--- config.mk ---
export PLATFORM = asap7
export DESIGN_NAME = uart_rx_os
export DESIGN_NICKNAME = d
export VERILOG_FILES = /design/src/rtl/uart_defs_pkg.sv /design/src/rtl/uart_sync2.sv /design/src/rtl/uart_rx_os.sv
export SDC_FILE = /design/constraint.sdc
export NUM_CORES = 1
export LEC_CHECK = 0
export CORE_MARGIN = 3
export CORE_UTILIZATION = 60
export CORNER = TC
export CTS_BUF_LIST = BUFx8_ASAP7_75t_R
export CTS_CLUSTER_SIZE = 24
export DETAILED_ROUTE_END_ITERATION = 12
export DONT_BUFFER_PORTS = 1
export PLACE_DENSITY = 0.77
export SLEW_MARGIN = 15
export SYNTH_ARGS = -nofsm -noshare
export SYNTH_HDL_FRONTEND = slang
export SYNTH_HIERARCHICAL = 1
export SYNTH_MINIMUM_KEEP_SIZE = 0
export SYNTH_SLANG_ARGS = --single-unit
export TNS_END_PERCENT = 1
--- constraint.sdc ---
# times in ps, capacitances in fF
create_clock -name clk -period 677 [get_ports clk]
set_input_delay 101.55 -clock clk [delete_from_list [all_inputs] [get_ports clk]]
set_output_delay 101.55 -clock clk [all_outputs]
set_load 1 [all_outputs]
--- src/rtl/uart_defs_pkg.sv ---
// Shared UART definitions: receiver/transmitter state encodings, parity modes
// and parameter legality checks.
package uart_defs_pkg;

    typedef enum logic [2:0] {
        ST_IDLE   = 3'd0,
        ST_START  = 3'd1,
        ST_DATA   = 3'd2,
        ST_PARITY = 3'd3,
        ST_STOP   = 3'd4
    } uart_state_e;

    localparam logic PAR_EVEN = 1'b0;
    localparam logic PAR_ODD  = 1'b1;

    localparam int OVERSAMPLE_MIN = 4;
    localparam int OVERSAMPLE_MAX = 64;
    localparam int DATA_BITS_MIN  = 5;
    localparam int DATA_BITS_MAX  = 8;

    function automatic bit oversample_ok(input int os);
        return (os >= OVERSAMPLE_MIN) && (os <= OVERSAMPLE_MAX) && ((os % 2) == 0);
    endfunction

    function automatic bit data_bits_ok(input int db);
        return (db >= DATA_BITS_MIN) && (db <= DATA_BITS_MAX);
    endfunction

    function automatic bit stop_bits_ok(input int sb);
        return (sb == 1) || (sb == 2);
    endfunction

endpackage

--- src/rtl/uart_sync2.sv ---
// Two-flop synchronizer for a single asynchronous input; both flops reset to
// RST_VAL so the output never shows a spurious edge out of reset.
module uart_sync2 #(
    parameter logic RST_VAL = 1'b0
) (
    input  logic clk,
    input  logic rst_n,
    input  logic d,
    output logic q
);

    logic [1:0] ff_q;
    logic [1:0] ff_d;

    always_comb begin
        ff_d = {ff_q[0], d};
    end

    always_ff @(posedge clk or negedge rst_n) begin
        if (!rst_n) ff_q <= {2{RST_VAL}};
        else        ff_q <= ff_d;
    end

    assign q = ff_q[1];

endmodule

--- src/rtl/uart_rx_os.sv ---
// Oversampling UART receiver: mid-bit sampling on sample_tick, optional parity,
// 1 or 2 stop bits, valid/ready output with framing/parity/overrun flags.
module uart_rx_os
    import uart_defs_pkg::*;
#(
    parameter int DATA_BITS  = 8,
    parameter int OVERSAMPLE = 16,
    parameter int PARITY_EN  = 0,
    parameter int PARITY_ODD = 0,
    parameter int STOP_BITS  = 1
) (
    input  logic                 clk,
    input  logic                 rst_n,
    input  logic                 sample_tick,
    input  logic                 rx_in,
    output logic [DATA_BITS-1:0] rx_data,
    output logic                 rx_valid,
    input  logic                 rx_ready,
    output logic                 frame_err,
    output logic                 parity_err,
    output logic                 overrun
);

    localparam int TW = $clog2(OVERSAMPLE);
    localparam int BW = $clog2(DATA_BITS);
    localparam logic [TW-1:0] TICK_MID  = TW'(OVERSAMPLE / 2 - 1);
    localparam logic [TW-1:0] TICK_LAST = TW'(OVERSAMPLE - 1);
    localparam logic [BW-1:0] BIT_LAST  = BW'(DATA_BITS - 1);
    localparam logic          STOP_LAST = 1'(STOP_BITS - 1);
    localparam logic          PAR_MODE  = (PARITY_ODD != 0) ? PAR_ODD : PAR_EVEN;

    if (!oversample_ok(OVERSAMPLE)) begin : g_bad_os
        $error("uart_rx_os: OVERSAMPLE must be even and in 4..64");
    end
    if (!data_bits_ok(DATA_BITS)) begin : g_bad_db
        $error("uart_rx_os: DATA_BITS must be in 5..8");
    end
    if (!stop_bits_ok(STOP_BITS)) begin : g_bad_sb
        $error("uart_rx_os: STOP_BITS must be 1 or 2");
    end

    logic rxs;

    uart_sync2 #(.RST_VAL(1'b1)) u_sync (
        .clk   (clk),
        .rst_n (rst_n),
        .d     (rx_in),
        .q     (rxs)
    );

    uart_state_e          state_q, state_d;
    logic [TW-1:0]        tick_q, tick_d;
    logic [BW-1:0]        bit_q, bit_d;
    logic                 stop_q, stop_d;
    logic [DATA_BITS-1:0] shift_q, shift_d;
    logic                 perr_q, perr_d;
    logic                 ferr_q, ferr_d;
    logic                 commit;

    logic [DATA_BITS-1:0] rx_data_q, rx_data_d;
    logic                 rx_valid_q, rx_valid_d;
    logic                 frame_err_q, frame_err_d;
    logic                 parity_err_q, parity_err_d;
    logic                 overrun_q, overrun_d;

    // Frame FSM: every decision happens on a tick; mid-bit sample points sit
    // OVERSAMPLE/2 ticks after the detected falling edge, then every OVERSAMPLE.
    always_comb begin
        state_d = state_q;
        tick_d  = tick_q;
        bit_d   = bit_q;
        stop_d  = stop_q;
        shift_d = shift_q;
        perr_d  = perr_q;
        ferr_d  = ferr_q;
        commit  = 1'b0;
        if (sample_tick) begin
            unique case (state_q)
                ST_IDLE: begin
                    if (!rxs) begin
                        state_d = ST_START;
                        tick_d  = '0;
                    end
                end
                ST_START: begin
                    if (tick_q == TICK_MID) begin
                        tick_d = '0;
                        if (rxs) begin
                            state_d = ST_IDLE;
                        end else begin
                            state_d = ST_DATA;
                            bit_d   = '0;
                            stop_d  = 1'b0;
                            perr_d  = 1'b0;
                            ferr_d  = 1'b0;
                        end
                    end else begin
                        tick_d = tick_q + 1'b1;
                    end
                end
                ST_DATA, ST_PARITY, ST_STOP: begin
                    if (tick_q != TICK_LAST) begin
                        tick_d = tick_q + 1'b1;
                    end else begin
                        tick_d = '0;
                        if (state_q == ST_DATA) begin
                            shift_d[bit_q] = rxs;
                            if (bit_q == BIT_LAST)
                                state_d = (PARITY_EN != 0) ? ST_PARITY : ST_STOP;
                            else
                                bit_d = bit_q + 1'b1;
                        end else if (state_q == ST_PARITY) begin
                            perr_d  = ((^shift_q) ^ rxs) != PAR_MODE;
                            state_d = ST_STOP;
                        end else begin
                            if (!rxs) ferr_d = 1'b1;
                            // Commit at the last stop mid-sample so a following
                            // start bit in the stop bit's second half is caught.
                            if (stop_q == STOP_LAST) begin
                                commit  = 1'b1;
                                state_d = ST_IDLE;
                            end else begin
                                stop_d = 1'b1;
                            end
                        end
                    end
                end
                default: state_d = ST_IDLE;
            endcase
        end
    end

    always_comb begin
        rx_data_d    = rx_data_q;
        rx_valid_d   = rx_valid_q;
        frame_err_d  = frame_err_q;
        parity_err_d = parity_err_q;
        overrun_d    = 1'b0;
        if (commit) begin
            if (!rx_valid_q || rx_ready) begin
                rx_data_d    = shift_q;
                rx_valid_d   = 1'b1;
                frame_err_d  = ferr_d;
                parity_err_d = perr_q;
            end else begin
                overrun_d = 1'b1;
            end
        end else if (rx_valid_q && rx_ready) begin
            rx_valid_d = 1'b0;
        end
    end

    always_ff @(posedge clk or negedge rst_n) begin
        if (!rst_n) begin
            state_q      <= ST_IDLE;
            tick_q       <= '0;
            bit_q        <= '0;
            stop_q       <= 1'b0;
            shift_q      <= '0;
            perr_q       <= 1'b0;
            ferr_q       <= 1'b0;
            rx_data_q    <= '0;
            rx_valid_q   <= 1'b0;
            frame_err_q  <= 1'b0;
            parity_err_q <= 1'b0;
            overrun_q    <= 1'b0;
        end else begin
            state_q      <= state_d;
            tick_q       <= tick_d;
            bit_q        <= bit_d;
            stop_q       <= stop_d;
            shift_q      <= shift_d;
            perr_q       <= perr_d;
            ferr_q       <= ferr_d;
            rx_data_q    <= rx_data_d;
            rx_valid_q   <= rx_valid_d;
            frame_err_q  <= frame_err_d;
            parity_err_q <= parity_err_d;
            overrun_q    <= overrun_d;
        end
    end

    assign rx_data    = rx_data_q;
    assign rx_valid   = rx_valid_q;
    assign frame_err  = frame_err_q;
    assign parity_err = parity_err_q;
    assign overrun    = overrun_q;

endmodule

--- asap7_excerpts/config.mk ---
# From asap7/config.mk (excerpt)
# A value set with ?= is a default, which the design's own settings replace.
export DONT_USE_CELLS          = *x1p*_ASAP7* *xp*_ASAP7*
export DONT_USE_CELLS          += SDF* ICG*
export PLACE_DENSITY ?= 0.60
export MIN_ROUTING_LAYER       ?= M2
export MIN_CLK_ROUTING_LAYER   ?= M4
export MAX_ROUTING_LAYER       ?= M7
--- asap7_excerpts/tech.lef ---
# From asap7/lef/asap7_tech_1x_201209.lef (excerpt)
LAYER M2
  TYPE ROUTING ;
  DIRECTION HORIZONTAL ;
  WIDTH 0.018 ;
  PITCH 0.045 0.036 ;
END M2
LAYER M3
  TYPE ROUTING ;
  DIRECTION VERTICAL ;
  PITCH 0.036 ;
  WIDTH 0.018 ;
END M3
LAYER M4
  TYPE ROUTING ;
  DIRECTION HORIZONTAL ;
  PITCH 0.048 ;
  WIDTH 0.024 ;
END M4
LAYER M5
  TYPE ROUTING ;
  DIRECTION VERTICAL ;
  PITCH 0.048 ;
  WIDTH 0.024 ;
END M5
LAYER M6
  TYPE ROUTING ;
  DIRECTION HORIZONTAL ;
  PITCH 0.064 ;
  WIDTH 0.032 ;
END M6
LAYER M7
  TYPE ROUTING ;
  DIRECTION VERTICAL ;
  PITCH 0.064 ;
  WIDTH 0.032 ;
  TYPE ROUTING ;
  DIRECTION VERTICAL ;
END M7
# From asap7/lef/asap7sc7p5t_28_R_1x_220121a.lef (excerpt)
SITE asap7sc7p5t
  CLASS CORE ;
  SIZE 0.054 BY 0.270 ;
END asap7sc7p5t
--- asap7_excerpts/setRC.tcl ---
# From asap7/setRC.tcl (excerpt)
# kohm/um and fF/um, for estimates until the routed wires are extracted.
set_layer_rc -layer M2 -resistance 4.62311E-02 -capacitance 1.84542E-01
set_layer_rc -layer M3 -resistance 3.63251E-02 -capacitance 1.53955E-01
set_layer_rc -layer M4 -resistance 2.03083E-02 -capacitance 1.89434E-01
set_layer_rc -layer M5 -resistance 1.93005E-02 -capacitance 1.71593E-01
set_layer_rc -layer M6 -resistance 1.18619E-02 -capacitance 1.76146E-01
set_layer_rc -layer M7 -resistance 1.25311E-02 -capacitance 1.47030E-01
set_wire_rc -signal -resistance 3.23151E-02 -capacitance 1.73323E-01
set_wire_rc -clock -resistance 5.13971E-02 -capacitance 1.44549E-01
--- asap7_excerpts/cells.lib ---
/* Parts of the Liberty data used for synthesis and timing (excerpt, values as in the source). It
   holds, for a selection of cell families, the type with the most total area after synthesis of the
   first run. It also covers part of the worst setup path after synthesis of the first run. Delay
   tables are given for some arcs of that path, cut to the rows and columns near its slews and
   loads. Further tables are examples, with their first few index points only. All files have the
   units and conditions of the first. Other cells, attributes and tables are omitted. */
/* asap7/lib/NLDM/asap7sc7p5t_INVBUF_RVT_TT_nldm_220122.lib.gz */
library (asap7sc7p5t_INVBUF_RVT_TT_nldm_211120) {
  delay_model : table_lookup;
  capacitive_load_unit (1,ff);
  leakage_power_unit : "1pW";
  time_unit : "1ps";
  voltage_unit : "1V";
  input_threshold_pct_fall : 50;
  input_threshold_pct_rise : 50;
  nom_temperature : 25;
  nom_voltage : 0.7;
  output_threshold_pct_fall : 50;
  output_threshold_pct_rise : 50;
  slew_lower_threshold_pct_fall : 10;
  slew_lower_threshold_pct_rise : 10;
  slew_upper_threshold_pct_fall : 90;
  slew_upper_threshold_pct_rise : 90;
  operating_conditions (PVT_0P7V_25C) {
    process : 1;
    temperature : 25;
    voltage : 0.7;
  }
  lu_table_template (delay_template_7x7_x1) {
    variable_1 : input_net_transition;
    variable_2 : total_output_net_capacitance;
  }
  cell (BUFx12f_ASAP7_75t_R) {
    area : 0.26244;
    pin (Y) {
      direction : output;
      function : "A";
      timing () {
        related_pin : "A";
        timing_sense : positive_unate;
        timing_type : combinational;
        cell_rise (delay_template_7x7_x1) {
          index_1 ("40, 80, 160");
          index_2 ("5.76, 11.52");
          values ( \
            "25.062, 27.7024", \
            "31.7529, 34.5034", \
            "40.5799, 43.5814" \
          );
        }
      }
    }
    pin (A) {
      direction : input;
      capacitance : 2.34288;
      rise_capacitance : 2.34288;
      fall_capacitance : 2.34141;
    }
  }
}
/* asap7/lib/NLDM/asap7sc7p5t_OA_RVT_TT_nldm_211120.lib.gz */
library (asap7sc7p5t_OA_RVT_TT_nldm_211120) {
  lu_table_template (delay_template_7x7_x1) {
    variable_1 : input_net_transition;
    variable_2 : total_output_net_capacitance;
  }
  power_lut_template (power_template_7x7_x1) {
    variable_1 : input_transition_time;
    variable_2 : total_output_net_capacitance;
  }
  cell (OA21x2_ASAP7_75t_R) {
    area : 0.10206;
    leakage_power () {
      value : 177.822;
    }
    pin (Y) {
      direction : output;
      function : "(A1 * B) + (A2 * B)";
      timing () {
        related_pin : "A2";
        timing_sense : positive_unate;
        timing_type : combinational;
        cell_rise (delay_template_7x7_x1) {
          index_1 ("10, 20");
          index_2 ("1.44, 2.88, 5.76");
          values ( \
            "21.9589, 25.6327, 31.9927", \
            "25.0815, 28.7889, 35.1427" \
          );
        }
      }
      internal_power () {
        related_pin : "B";
        when : "(!A1 * A2)";
        rise_power (power_template_7x7_x1) {
          index_1 ("5, 10, 20");
          index_2 ("1.44, 2.88");
          values ( \
            "0.171632, 0.179926", \
            "0.167973, 0.176017", \
            "0.163838, 0.167562" \
          );
        }
      }
    }
    pin (A1) {
      direction : input;
      capacitance : 0.554684;
      rise_capacitance : 0.547145;
      fall_capacitance : 0.554684;
    }
    pin (A2) {
      direction : input;
      capacitance : 0.584891;
      rise_capacitance : 0.583924;
      fall_capacitance : 0.584891;
    }
    pin (B) {
      direction : input;
      capacitance : 0.572654;
      rise_capacitance : 0.572654;
      fall_capacitance : 0.565111;
    }
  }
}
/* asap7/lib/NLDM/asap7sc7p5t_SEQ_RVT_TT_nldm_220123.lib */
library (asap7sc7p5t_SEQ_RVT_TT_nldm_220123) {
  lu_table_template (delay_template_7x7) {
    variable_1 : input_net_transition;
    variable_2 : total_output_net_capacitance;
  }
  power_lut_template (passive_power_template_7x1) {
    variable_1 : input_transition_time;
  }
  cell (DFFASRHQNx1_ASAP7_75t_R) {
    area : 0.37908;
    leakage_power () {
      value : 288.555;
    }
    pin (QN) {
      direction : output;
      function : "IQN";
      timing () {
        related_pin : "CLK";
        timing_sense : non_unate;
        timing_type : rising_edge;
        cell_fall (delay_template_7x7) {
          index_1 ("5, 10");
          index_2 ("2.88, 5.76");
          values ( \
            "67.2161, 80.6453", \
            "68.9454, 82.3745" \
          );
        }
      }
    }
    pin (CLK) {
      direction : input;
      capacitance : 0.462899;
      rise_capacitance : 0.462899;
      fall_capacitance : 0.461096;
      internal_power () {
        when : "(!D * !RESETN * !SETN * !QN)";
        rise_power (passive_power_template_7x1) {
          index_1 ("5, 10");
          values ( \
            "0.267014, 0.264108" \
          );
        }
      }
    }
    pin (D) {
      direction : input;
      capacitance : 0.561679;
      rise_capacitance : 0.561679;
      fall_capacitance : 0.558755;
    }
    pin (RESETN) {
      direction : input;
      capacitance : 0.73979;
      rise_capacitance : 0.73979;
      fall_capacitance : 0.737324;
    }
    pin (SETN) {
      direction : input;
      capacitance : 1.07945;
      rise_capacitance : 1.07724;
      fall_capacitance : 1.07945;
    }
    ff (IQN,IQNN) {
      clear : "!SETN";
      clocked_on : "CLK";
      next_state : "!D";
      preset : "!RESETN";
    }
  }
}
/* asap7/lib/NLDM/asap7sc7p5t_SIMPLE_RVT_TT_nldm_211120.lib.gz */
library (asap7sc7p5t_SIMPLE_RVT_TT_nldm_211120) {
  lu_table_template (delay_template_7x7_x1) {
    variable_1 : input_net_transition;
    variable_2 : total_output_net_capacitance;
  }
  cell (NAND2x1_ASAP7_75t_R) {
    area : 0.08748;
    leakage_power () {
      value : 91.2355;
    }
    pin (Y) {
      direction : output;
      function : "(!A) + (!B)";
    }
    pin (A) {
      direction : input;
      capacitance : 0.990183;
      rise_capacitance : 0.990183;
      fall_capacitance : 0.953971;
    }
    pin (B) {
      direction : input;
      capacitance : 0.990331;
      rise_capacitance : 0.988843;
      fall_capacitance : 0.990331;
    }
  }
  cell (NOR2x2_ASAP7_75t_R) {
    area : 0.1458;
    pin (Y) {
      direction : output;
      function : "(!A * !B)";
      timing () {
        related_pin : "A";
        timing_sense : negative_unate;
        timing_type : combinational;
        cell_rise (delay_template_7x7_x1) {
          index_1 ("20, 40");
          index_2 ("5.76, 11.52, 23.04");
          values ( \
            "22.3175, 33.6461, 56.1678", \
            "27.1956, 38.9716, 61.5099" \
          );
        }
      }
    }
    pin (A) {
      direction : input;
      capacitance : 1.93079;
      rise_capacitance : 1.86264;
      fall_capacitance : 1.93079;
    }
    pin (B) {
      direction : input;
      capacitance : 2.05083;
      rise_capacitance : 2.05083;
      fall_capacitance : 2.04352;
    }
  }
  cell (OR4x1_ASAP7_75t_R) {
    area : 0.10206;
    pin (Y) {
      direction : output;
      function : "(A) + (B) + (C) + (D)";
      timing () {
        related_pin : "A";
        timing_sense : positive_unate;
        timing_type : combinational;
        cell_fall (delay_template_7x7_x1) {
          index_1 ("40, 80, 160");
          index_2 ("1.44, 2.88, 5.76");
          values ( \
            "44.657, 51.1899, 62.2446", \
            "53.5045, 60.4767, 71.8602", \
            "66.7744, 73.6248, 84.9738" \
          );
        }
      }
    }
    pin (A) {
      direction : input;
      capacitance : 0.596175;
      rise_capacitance : 0.596175;
      fall_capacitance : 0.592498;
    }
    pin (B) {
      direction : input;
      capacitance : 0.551855;
      rise_capacitance : 0.541074;
      fall_capacitance : 0.551855;
    }
    pin (C) {
      direction : input;
      capacitance : 0.547777;
      rise_capacitance : 0.537029;
      fall_capacitance : 0.547777;
    }
    pin (D) {
      direction : input;
      capacitance : 0.567232;
      rise_capacitance : 0.554792;
      fall_capacitance : 0.567232;
    }
  }
  cell (OR4x2_ASAP7_75t_R) {
    area : 0.11664;
    pin (Y) {
      direction : output;
      function : "(A) + (B) + (C) + (D)";
      timing () {
        related_pin : "C";
        timing_sense : positive_unate;
        timing_type : combinational;
        cell_fall (delay_template_7x7_x1) {
          index_1 ("20, 40, 80");
          index_2 ("2.88, 5.76, 11.52");
          values ( \
            "52.5477, 59.9689, 71.9651", \
            "56.399, 63.8025, 75.8111", \
            "63.4985, 71.0596, 83.1604" \
          );
        }
      }
    }
    pin (A) {
      direction : input;
      capacitance : 0.594252;
      rise_capacitance : 0.594252;
      fall_capacitance : 0.593237;
    }
    pin (B) {
      direction : input;
      capacitance : 0.551577;
      rise_capacitance : 0.539858;
      fall_capacitance : 0.551577;
    }
    pin (C) {
      direction : input;
      capacitance : 0.548324;
      rise_capacitance : 0.536945;
      fall_capacitance : 0.548324;
    }
    pin (D) {
      direction : input;
      capacitance : 0.565738;
      rise_capacitance : 0.553435;
      fall_capacitance : 0.565738;
    }
  }
}
# Word-level counts from Yosys, hierarchy flattened
# Cells that the tools add are included.
# op_classes
n_reduce_logical	18
muxes	52
n_bitwise	2
n_eq_ne	19
n_addsub	2
order_cmp	2
# op_table
cell	count
two-way mux 3 bit	12
two-way mux 1 bit	28
AND reduction 7 bit	3
!= test 2 bit (second input constant)	9
two-way mux 4 bit	3
case mux 4 bit (3 select lines)	1
case mux 3 bit (3 select lines)	1
bitwise mux 8 bit	1
!= test 4 bit (second input constant)	2
XOR reduction 8 bit	1
== test 3 x 2 -> 1 bit (second input constant)	2
== test 3 bit (second input constant)	2
case mux 1 bit (2 select lines)	3
case mux 3 bit (2 select lines)	1
AND reduction 6 bit	1
adder 4 x 1 -> 4 bit (second input constant)	1
== test 4 x 3 -> 1 bit (second input constant)	1
< comparator 3 x 4 -> 1 bit (second input constant)	1
AND reduction 2 bit	2
AND reduction 4 bit	1
nonzero test 2 bit	2
adder 3 x 1 -> 3 bit (second input constant)	1
demux 1 bit (select 3 bit)	1
== test 3 x 1 -> 1 bit (second input constant)	1
other kinds (13)	14
# totals
output_inout_bits	12
word_cells	108
ff_bits	35
inputBits	5

# Depth between registers and ports, before layout
# Gate-level depths: netlist of the first run.
# logic_depth
word_depth	8
depth_mapped	7
mapped_depth_nobuf	6

# Cells and area by module
# The synthesis of the first run kept the hierarchy.
# modules_own_cells
module	cells_per_inst	area_each_um2	seq_area_each_um2	n_inst
uart_rx_os	188	26.988	12.131	1
uart_sync2	5	0.948	0.758	1

# Worst setup path after synthesis of the first run
# No wires, ideal clock.
# synth_timing
path_kind	reg2reg
from	register tick_q[0]
to	register rx_data_q[0] (netlist: rx_data[0])
setup_ps	18.8
path_stages_with_launch	6
slack_ps	395.6
t_arrival_ps	262.6
n_path_buf	1
cell_sequence	DFFASRHQNx1 OR4x1 OR4x2 NOR2x2 BUFx12f OA21x2
# synth_via
elab_chain_len	5
# synth_rtl
item	line_no	rtl
from (decl)	uart_rx_os.sv:52	logic [TW-1:0] tick_q, tick_d;
from (signal assigned)	uart_rx_os.sv:169	tick_q <= tick_d;
!= test 4 bit	uart_rx_os.sv:102	if (tick_q != TICK_LAST) begin
two-way mux 1 bit	uart_rx_os.sv:102	
two-way mux 1 bit	uart_rx_os.sv:78	unique case (state_q)
two-way mux 1 bit	uart_rx_os.sv:77	if (sample_tick) begin
AND reduction 2 bit (no line)	-	
to (signal assigned)	uart_rx_os.sv:175	rx_data_q <= rx_data_d;
to (decl)	uart_rx_os.sv:60	logic [DATA_BITS-1:0] rx_data_q, rx_data_d;
# No other way between the ends.
# A chain may end at the register's enable or synchronous reset.

# Worst setup path in the final report of the first run
# layout_timing
from	register tick_q[0]
to	register frame_err_q (netlist: frame_err)
# layout_via
elab_chain_len	5
# layout_rtl
item	line_no	rtl
!= test 4 bit	uart_rx_os.sv:102	
two-way mux 1 bit	uart_rx_os.sv:102	
two-way mux 1 bit	uart_rx_os.sv:78	
two-way mux 1 bit	uart_rx_os.sv:77	
AND reduction 2 bit (no line)	-	
to (signal assigned)	uart_rx_os.sv:177	frame_err_q <= frame_err_d;
to (decl)	uart_rx_os.sv:62	logic frame_err_q, frame_err_d;
# Several ways; a longest one is shown, not always the timed one.

# Cells and area after synthesis of the first run, for the excerpt's cell types
# synth_cell_usage
lib_cell	count	total_area_um2
DFFASRHQNx1	34	12.889
OA21x2	24	2.449
NAND2x1	23	2.012
OR4x1	5	0.510
BUFx12f	1	0.262
NOR2x2	1	0.146
OR4x2	1	0.117
types not in the excerpt (27)	104	9.550
total	193	27.935

# Slew, load and delay along the worst setup path after synthesis of the first run
# No wires, ideal clock.
# synth_path_start
path_kind	reg2reg
launch_clk_at_ps	0.0
# synth_path_arcs
lib_cell	pins	edge_in_out	input_transition_ps	fanout	load_fF	cell_delay_ps
DFFASRHQNx1	CLK -> QN	rise -> fall	0.0	6	4.35	72.3
OR4x1	A -> Y	fall -> fall	47.5	4	2.05	49.1
OR4x2	C -> Y	fall -> fall	23.7	6	5.75	60.6
NOR2x2	A -> Y	fall -> rise	32.6	9	9.79	33.5
BUFx12f	A -> Y	rise -> rise	49.6	10	6.24	26.9
OA21x2	A2 -> Y	rise -> rise	11.1	1	0.56	20.1
# synth_capture
t_arrival_ps	262.6
required_ps	658.2
slack_ps	395.6

==> results_dict.tcl, run 1 <==
set metrics [dict create \
    finalCriticalPeriod_ps 306 \
    die_y_um 12.8 \
    critPathSlowestCell "DFFASRHQNx1" \
    m2_length_um 174 \
    hold_path_class "in -> async" \
    drc_errors 0 \
    synth_top_flop_cell "DFFASRHQNx1" \
    cts_resized 0 \
    die_area_um2 164 \
    clkTransAtPathRegs_ps 14 \
    cts_setup_buffers 0 \
    end_kind "flop" \
    numCtsBuffers 5 \
    placed_cells 266 \
    fmax_mhz 3260 \
    cts_tree "done" \
    rsz0062_at_grt "false" \
    finalNonFillerCells 274 \
    async_reset_ff_share_pct 100 \
    startpoint_type "flop" \
    fill_cells 237 \
    leakage_nw 19.3 \
    routed_via_density 6.19 \
    first_global_vias 1582 \
    cp_num_buf_inv 0 \
    areaGrowthSynthToFinish_pct 11.5 \
    cts.htree.levels 2 \
    rows 24 \
    layout-drive-gt1-share_pct 27.9 \
    crit_path_max_incr_delay_ps 79 \
    maxSlewViolCount 0 \
    syn_area_um2 27.9 \
    clock_latency_ps 47 \
    totalPowerFinal_uw 214 \
    synth.ff_latch_count 34 \
    worstPathArrival_ps 336 \
    clk_path_buf_depth 2 \
    cp_top_family "simple AND/OR/NAND/NOR gates" \
    io_buffers 0 \
    final_core_util_pct 71.2 \
    final_hold_viol_count 0 \
    drt-pass1-iter-count 2 \
    synth.most_common_cell "DFFASRHQNx1" \
    pin_count 17 \
    hold_slack_ps 30.4 \
    wl_per_cell_um 1.59 \
    synth_top_area_cell "DFFASRHQNx1" \
    ant_nets 0 \
    seq_area_frac_synth_pct 46.1 \
    num_vias 1695 \
    core_area_um2 43.7 \
    path_cells "OR4x1 > OR4x2 > NOR2x2 > AND2x2 > AO21x2" \
    grt_pass1_wl_um 744 \
    powerDensity_nw_per_um2 6860 \
    drt-initial-drc-count 11 \
    vdd_drop_max_uv 1450 \
    cts_sinks 34 \
    hpwl_um 334 \
    yosys-top-cells-count "34 x DFFASRHQNx1, 25 x INVx1, 24 x OA21x2, 23 x NAND2x1, 12 x OR3x1" \
    synth.area.top_cells "DFFASRHQNx1 46%, OA21x2 8.8%, NAND2x1 7.2%" \
    wl_m3_um 197 \
    cts_hold_buf 0 \
    slew-limit-headroom_pct 72.7 \
    rrSetupSlack_ps 371 \
    initial_core_util_pct 63.9 \
    routed_wl_um 436 \
    register_area_um2 12.9 \
    fin_crit_sh_pct 45.2 \
    grt_usage_pct 3.44 \
    gp_congestion 0.506 \
    crit_required_ps 707 \
    critPathKind "reg -> reg" \
    nNetsFinal 230 \
    fin_worst_skew_ps 1.81 \
    outcome "finished, final reports clean" \
    multi_input_area_um2 12.9 \
    grt-ovfl-total 0 \
    m4WireLength_um 48 \
    worst_slew_pin_slew_ps 87.5 \
    crit_path_max_fanout 18 \
    yosys_warnings 33 \
    netlist-cell-type-count 34 \
    setup_viol 0 \
    cts_root_buffer "BUFx8" \
    antenna_cells 0 \
    maxCapViolations 0 \
    synthCells 193 \
    synth_top_area_share_pct 46.1 \
    syn_area_per_cell_um2 0.145 \
    grt_start_max_net_pins 35 \
    tns_ps 0 \
    die_w_um 12.8 \
]
## per-stage QoR
stage / instance area [um2] / worst slack (ps)
2_1_floorplan: 29.3 / 396
3_3_place_gp: 30.0 / 380
3_5_place_dp: 30.0 / 373
4_1_cts: 31.1 / 371
5_1_grt: 31.1 / 362
6_report: 31.1 / 371
## routing by layer
layer / part of all wire, % / global-route usage (%)
M3: 45 / 6.17
M5: 3.7 / 1.35
M2: 40 / 7.44
M7: 0 / 0
M6: 0 / 0
M4: 11 / 1.88
## cell families after synthesis
| kind of cell | count (synthesis) | synth area share (%) |
|---|---|---|
| flip-flops | 34 | 46.1 |
| other | 2 | 0.313 |
| buffers and inverters | 35 | 7.31 |
| XOR/XNOR | 9 | 5.17 |
| AO/OA/AOI/OAI | 41 | 17.0 |
| AND/OR/NAND/NOR | 72 | 24.1 |
## flip-flops by register name (all words and copies together) (netlist names), 2 cells and up
register     flops
state_q          3
rx_data          8
bit_q            3
u_sync/ff_q      2
shift_q          8
tick_q           4
## final timing paths
path                                start              to  cells past startpoint
hold / removal                      rst_n      rx_data[4]                      0
hold reg to reg            u_sync/ff_q[0]  u_sync/ff_q[1]                      1
max in group asynchronous           rst_n  u_sync/ff_q[0]                      0
min in group clk                    rx_in  u_sync/ff_q[0]                      0
setup / recovery                tick_q[0]       frame_err                      5
setup reg to reg                tick_q[0]       frame_err                      5
## worst register-to-register path, stage delays in order (launching register included)
cell         delay (ps)
DFFASRHQNx1          79
OR4x1                53
OR4x2                62
NOR2x2               45
AND2x2               34
AO21x2               16
## layout by cell type (no fill, tap or decap)
cell type     n
DFFASRHQNx1  34
TIEHIx1      34
INVx1        26
OA21x2       24
NAND2x1      23
OR3x1        12
AND2x2        9
XNOR2x2       7
NOR2x1        6
BUFx8         6
OR4x1         5
OR2x2         5
AND4x1        3
OAI21x1       3
OR5x1         3
AO22x1        3
AO21x1        3
INVx2         2
NOR3x1        2
XOR2x2        2
AND3x1        2
INVx3         2
OR4x2         1
NOR2x2        1
OA31x2        1
AO31x2        1
OAI22x1       1
AOI211x1      1
AO32x1        1
OA22x2        1
AO21x2        1
AOI22x1       1
## where the power goes
part           switching (mW)  internal, mW  total [mW]
registers              0.0140        0.0662      0.0802
clock network          0.0202        0.0306      0.0508
logic                  0.0415        0.0410      0.0826
## final cells by class
| type | instances | area share, % |
|---|---|---|
| inverters | 28 | 4.17 |
| flip-flops and latches | 34 | 41.4 |
| clock inverters | 2 | 0.328 |
| well taps | 48 | 4.49 |
| multi-input cells | 122 | 41.5 |
| tie cells | 34 | 4.78 |
| clock buffers | 6 | 3.37 |
(Power assumes the default switching activity.)
==> inputs of run 2 (changes only) <==
CORE_UTILIZATION = 58   (was 60)
PLACE_DENSITY = 0.78   (was 0.77)
clock period = 280 ps   (was 677 ps; I/O delays follow)
==> results_dict.tcl, run 2 (synthesized netlist as in run 1, its figures left out) <==
set metrics [dict create \
    pin_count 17 \
    reg2regPathDepth 5 \
    powerDensity_nw_per_um2 16800 \
    setup_viol 0 \
    fin_crit_sh_pct 97.7 \
    rows 24 \
    p_sw_uw 196 \
    critPathKind "reg -> reg" \
    routed_via_density 6.22 \
    worst_slew_pin_slew_ps 144 \
    grt_usage_pct 3.50 \
    die_area_um2 167 \
    core_area_um2 44.8 \
    finalCriticalPeriod_ps 273 \
    final_hold_viol_count 0 \
    cts.htree.levels 2 \
    gp_congestion 0.511 \
    comb_power_share_pct 42.7 \
    numCtsBuffers 5 \
    intPower_uw 349 \
    vdd_drop_max_uv 4110 \
    startpoint_type "flop" \
    seqPwrFrac_pct 34.0 \
    areaGrowthSynthToFinish_pct 16.3 \
    layout-drive-gt1-share_pct 32.8 \
    critPathSlowestCell "DFFASRHQNx1" \
    first_global_vias 1653 \
    die_w_um 12.9 \
    routed_wl_um 481 \
    fill_cells 232 \
    maxSlewViolCount 0 \
    endpoint "rx_data[3]" \
    hpwl_um 379 \
    clkTransAtPathRegs_ps 15 \
    grt_start_max_net_pins 35 \
    antenna_cells 0 \
    clock_latency_ps 47 \
    totalPowerFinal_uw 544 \
    reg2reg_from "tick_q[2]" \
    maxCapViolations 0 \
    drt-initial-drc-count 83 \
    path_cells "OR4x1 > OR4x2 > NOR2x2 > BUFx6f > OA21x2" \
    rsz0062_at_grt "false" \
    cts_root_buffer "BUFx8" \
    crit_path_max_incr_delay_ps 67 \
    end_kind "flop" \
    outcome "finished, final reports clean" \
    fin_worst_skew_ps 1.90 \
    startpoint "tick_q[2]" \
    die_y_um 12.9 \
    grt-ovfl-total 0 \
    clkPwrFrac_pct 23.4 \
    slew-limit-headroom_pct 55.1 \
    initial_core_util_pct 62.4 \
    drc_errors 0 \
    crit_path_max_fanout 17 \
    clk_path_buf_depth 2 \
    leakage_nw 21.4 \
    switching_share_pct 35.9 \
    drt-pass1-iter-count 3 \
    cts_resized 0 \
    cts_tree "done" \
    nNetsFinal 245 \
    grt_pass1_wl_um 759 \
    cts_sinks 34 \
    fmax_mhz 3660 \
    cts_setup_buffers 0 \
    ant_nets 0 \
    layout_common_cells "34 x DFFASRHQNx1, 34 x TIEHIx1, 25 x INVx1, 24 x OA21x2, 23 x NAND2x1" \
    worstPathArrival_ps 304 \
    reg2reg_to "rx_data[3]" \
    crit_required_ps 310 \
    num_vias 1798 \
    wl_per_cell_um 1.66 \
    hold_path_class "in -> reg" \
    io_buffers 0 \
    tns_ps 0 \
    rrSetupSlack_ps 7 \
]
[run 2: worst min path at each step]
stage	from	end	slack [ps]	cells past startpoint
floorplan	rst_n	u_sync/ff_q[0]	15	0
global placement	rst_n	u_sync/ff_q[1]	21	0
detailed placement	rst_n	u_sync/ff_q[1]	22	0
CTS	sample_tick	tick_q[1]	4	2
global route	sample_tick	tick_q[1]	4	2
finish	sample_tick	tick_q[1]	4	2
[run 2: power by group through the flow]
stage	logic [mW]	clock network, mW	registers (mW)
after global placement	0.222	0	0.186
after detailed placement	0.227	0	0.187
final	0.232	0.127	0.185
after CTS	0.232	0.128	0.185
after floorplan	0.201	0	0.184
after global routing	0.244	0.133	0.187
[run 2: repair_timing]
action | CTS | global route
hold buffers | 5 | 0
hold endpoints to repair | 38 | 0
endpoints found under the setup margin | 0 | 7
[run 2: cell type report]
type                            instances  area (um2)  share of cell area [%]
Clock buffer                            6        1.05                    3.23
Clock inverter                          2       0.146                   0.449
Inverter                               28        1.30                    3.99
Multi-Input combinational cell        122        12.9                    39.8
Sequential cell                        34        12.9                    39.7
Tap cell                               48        1.40                    4.31
Tie cell                               34        1.49                    4.58
Timing Repair Buffer                   15        1.30                    3.99
[run 2: through the flow]
step | cell area [um2] | worst slack, ps | cells | hold slack [ps] | utilization (%)
floorplan | 29.3 | 0.0579 | 225 | 15.3 | -
global placement | 30.9 | 12.8 | 276 | 21.4 | 69.0
detailed placement | 30.9 | 8.80 | 276 | 21.8 | 69.0
CTS | 32.5 | 5.43 | 289 | 4.06 | 72.5
global route | 32.5 | 0.366 | 289 | 3.78 | 72.5
finish | 32.5 | 6.50 | 289 | 4.50 | 72.5
[run 2: critical path, delay by kind of cell, from the launching register on]
family | cells | cell delay (ps)
compound gates | 1 | 26
buf+inv | 1 | 27
flops | 1 | 67
simple gates | 3 | 131
[run 2: layer usage]
metal	routed length, um	track usage (%)
M2	177	7.62
M3	239	6.74
M4	50	1.57
M5	13	1.11
M6	0	0
M7	0	0
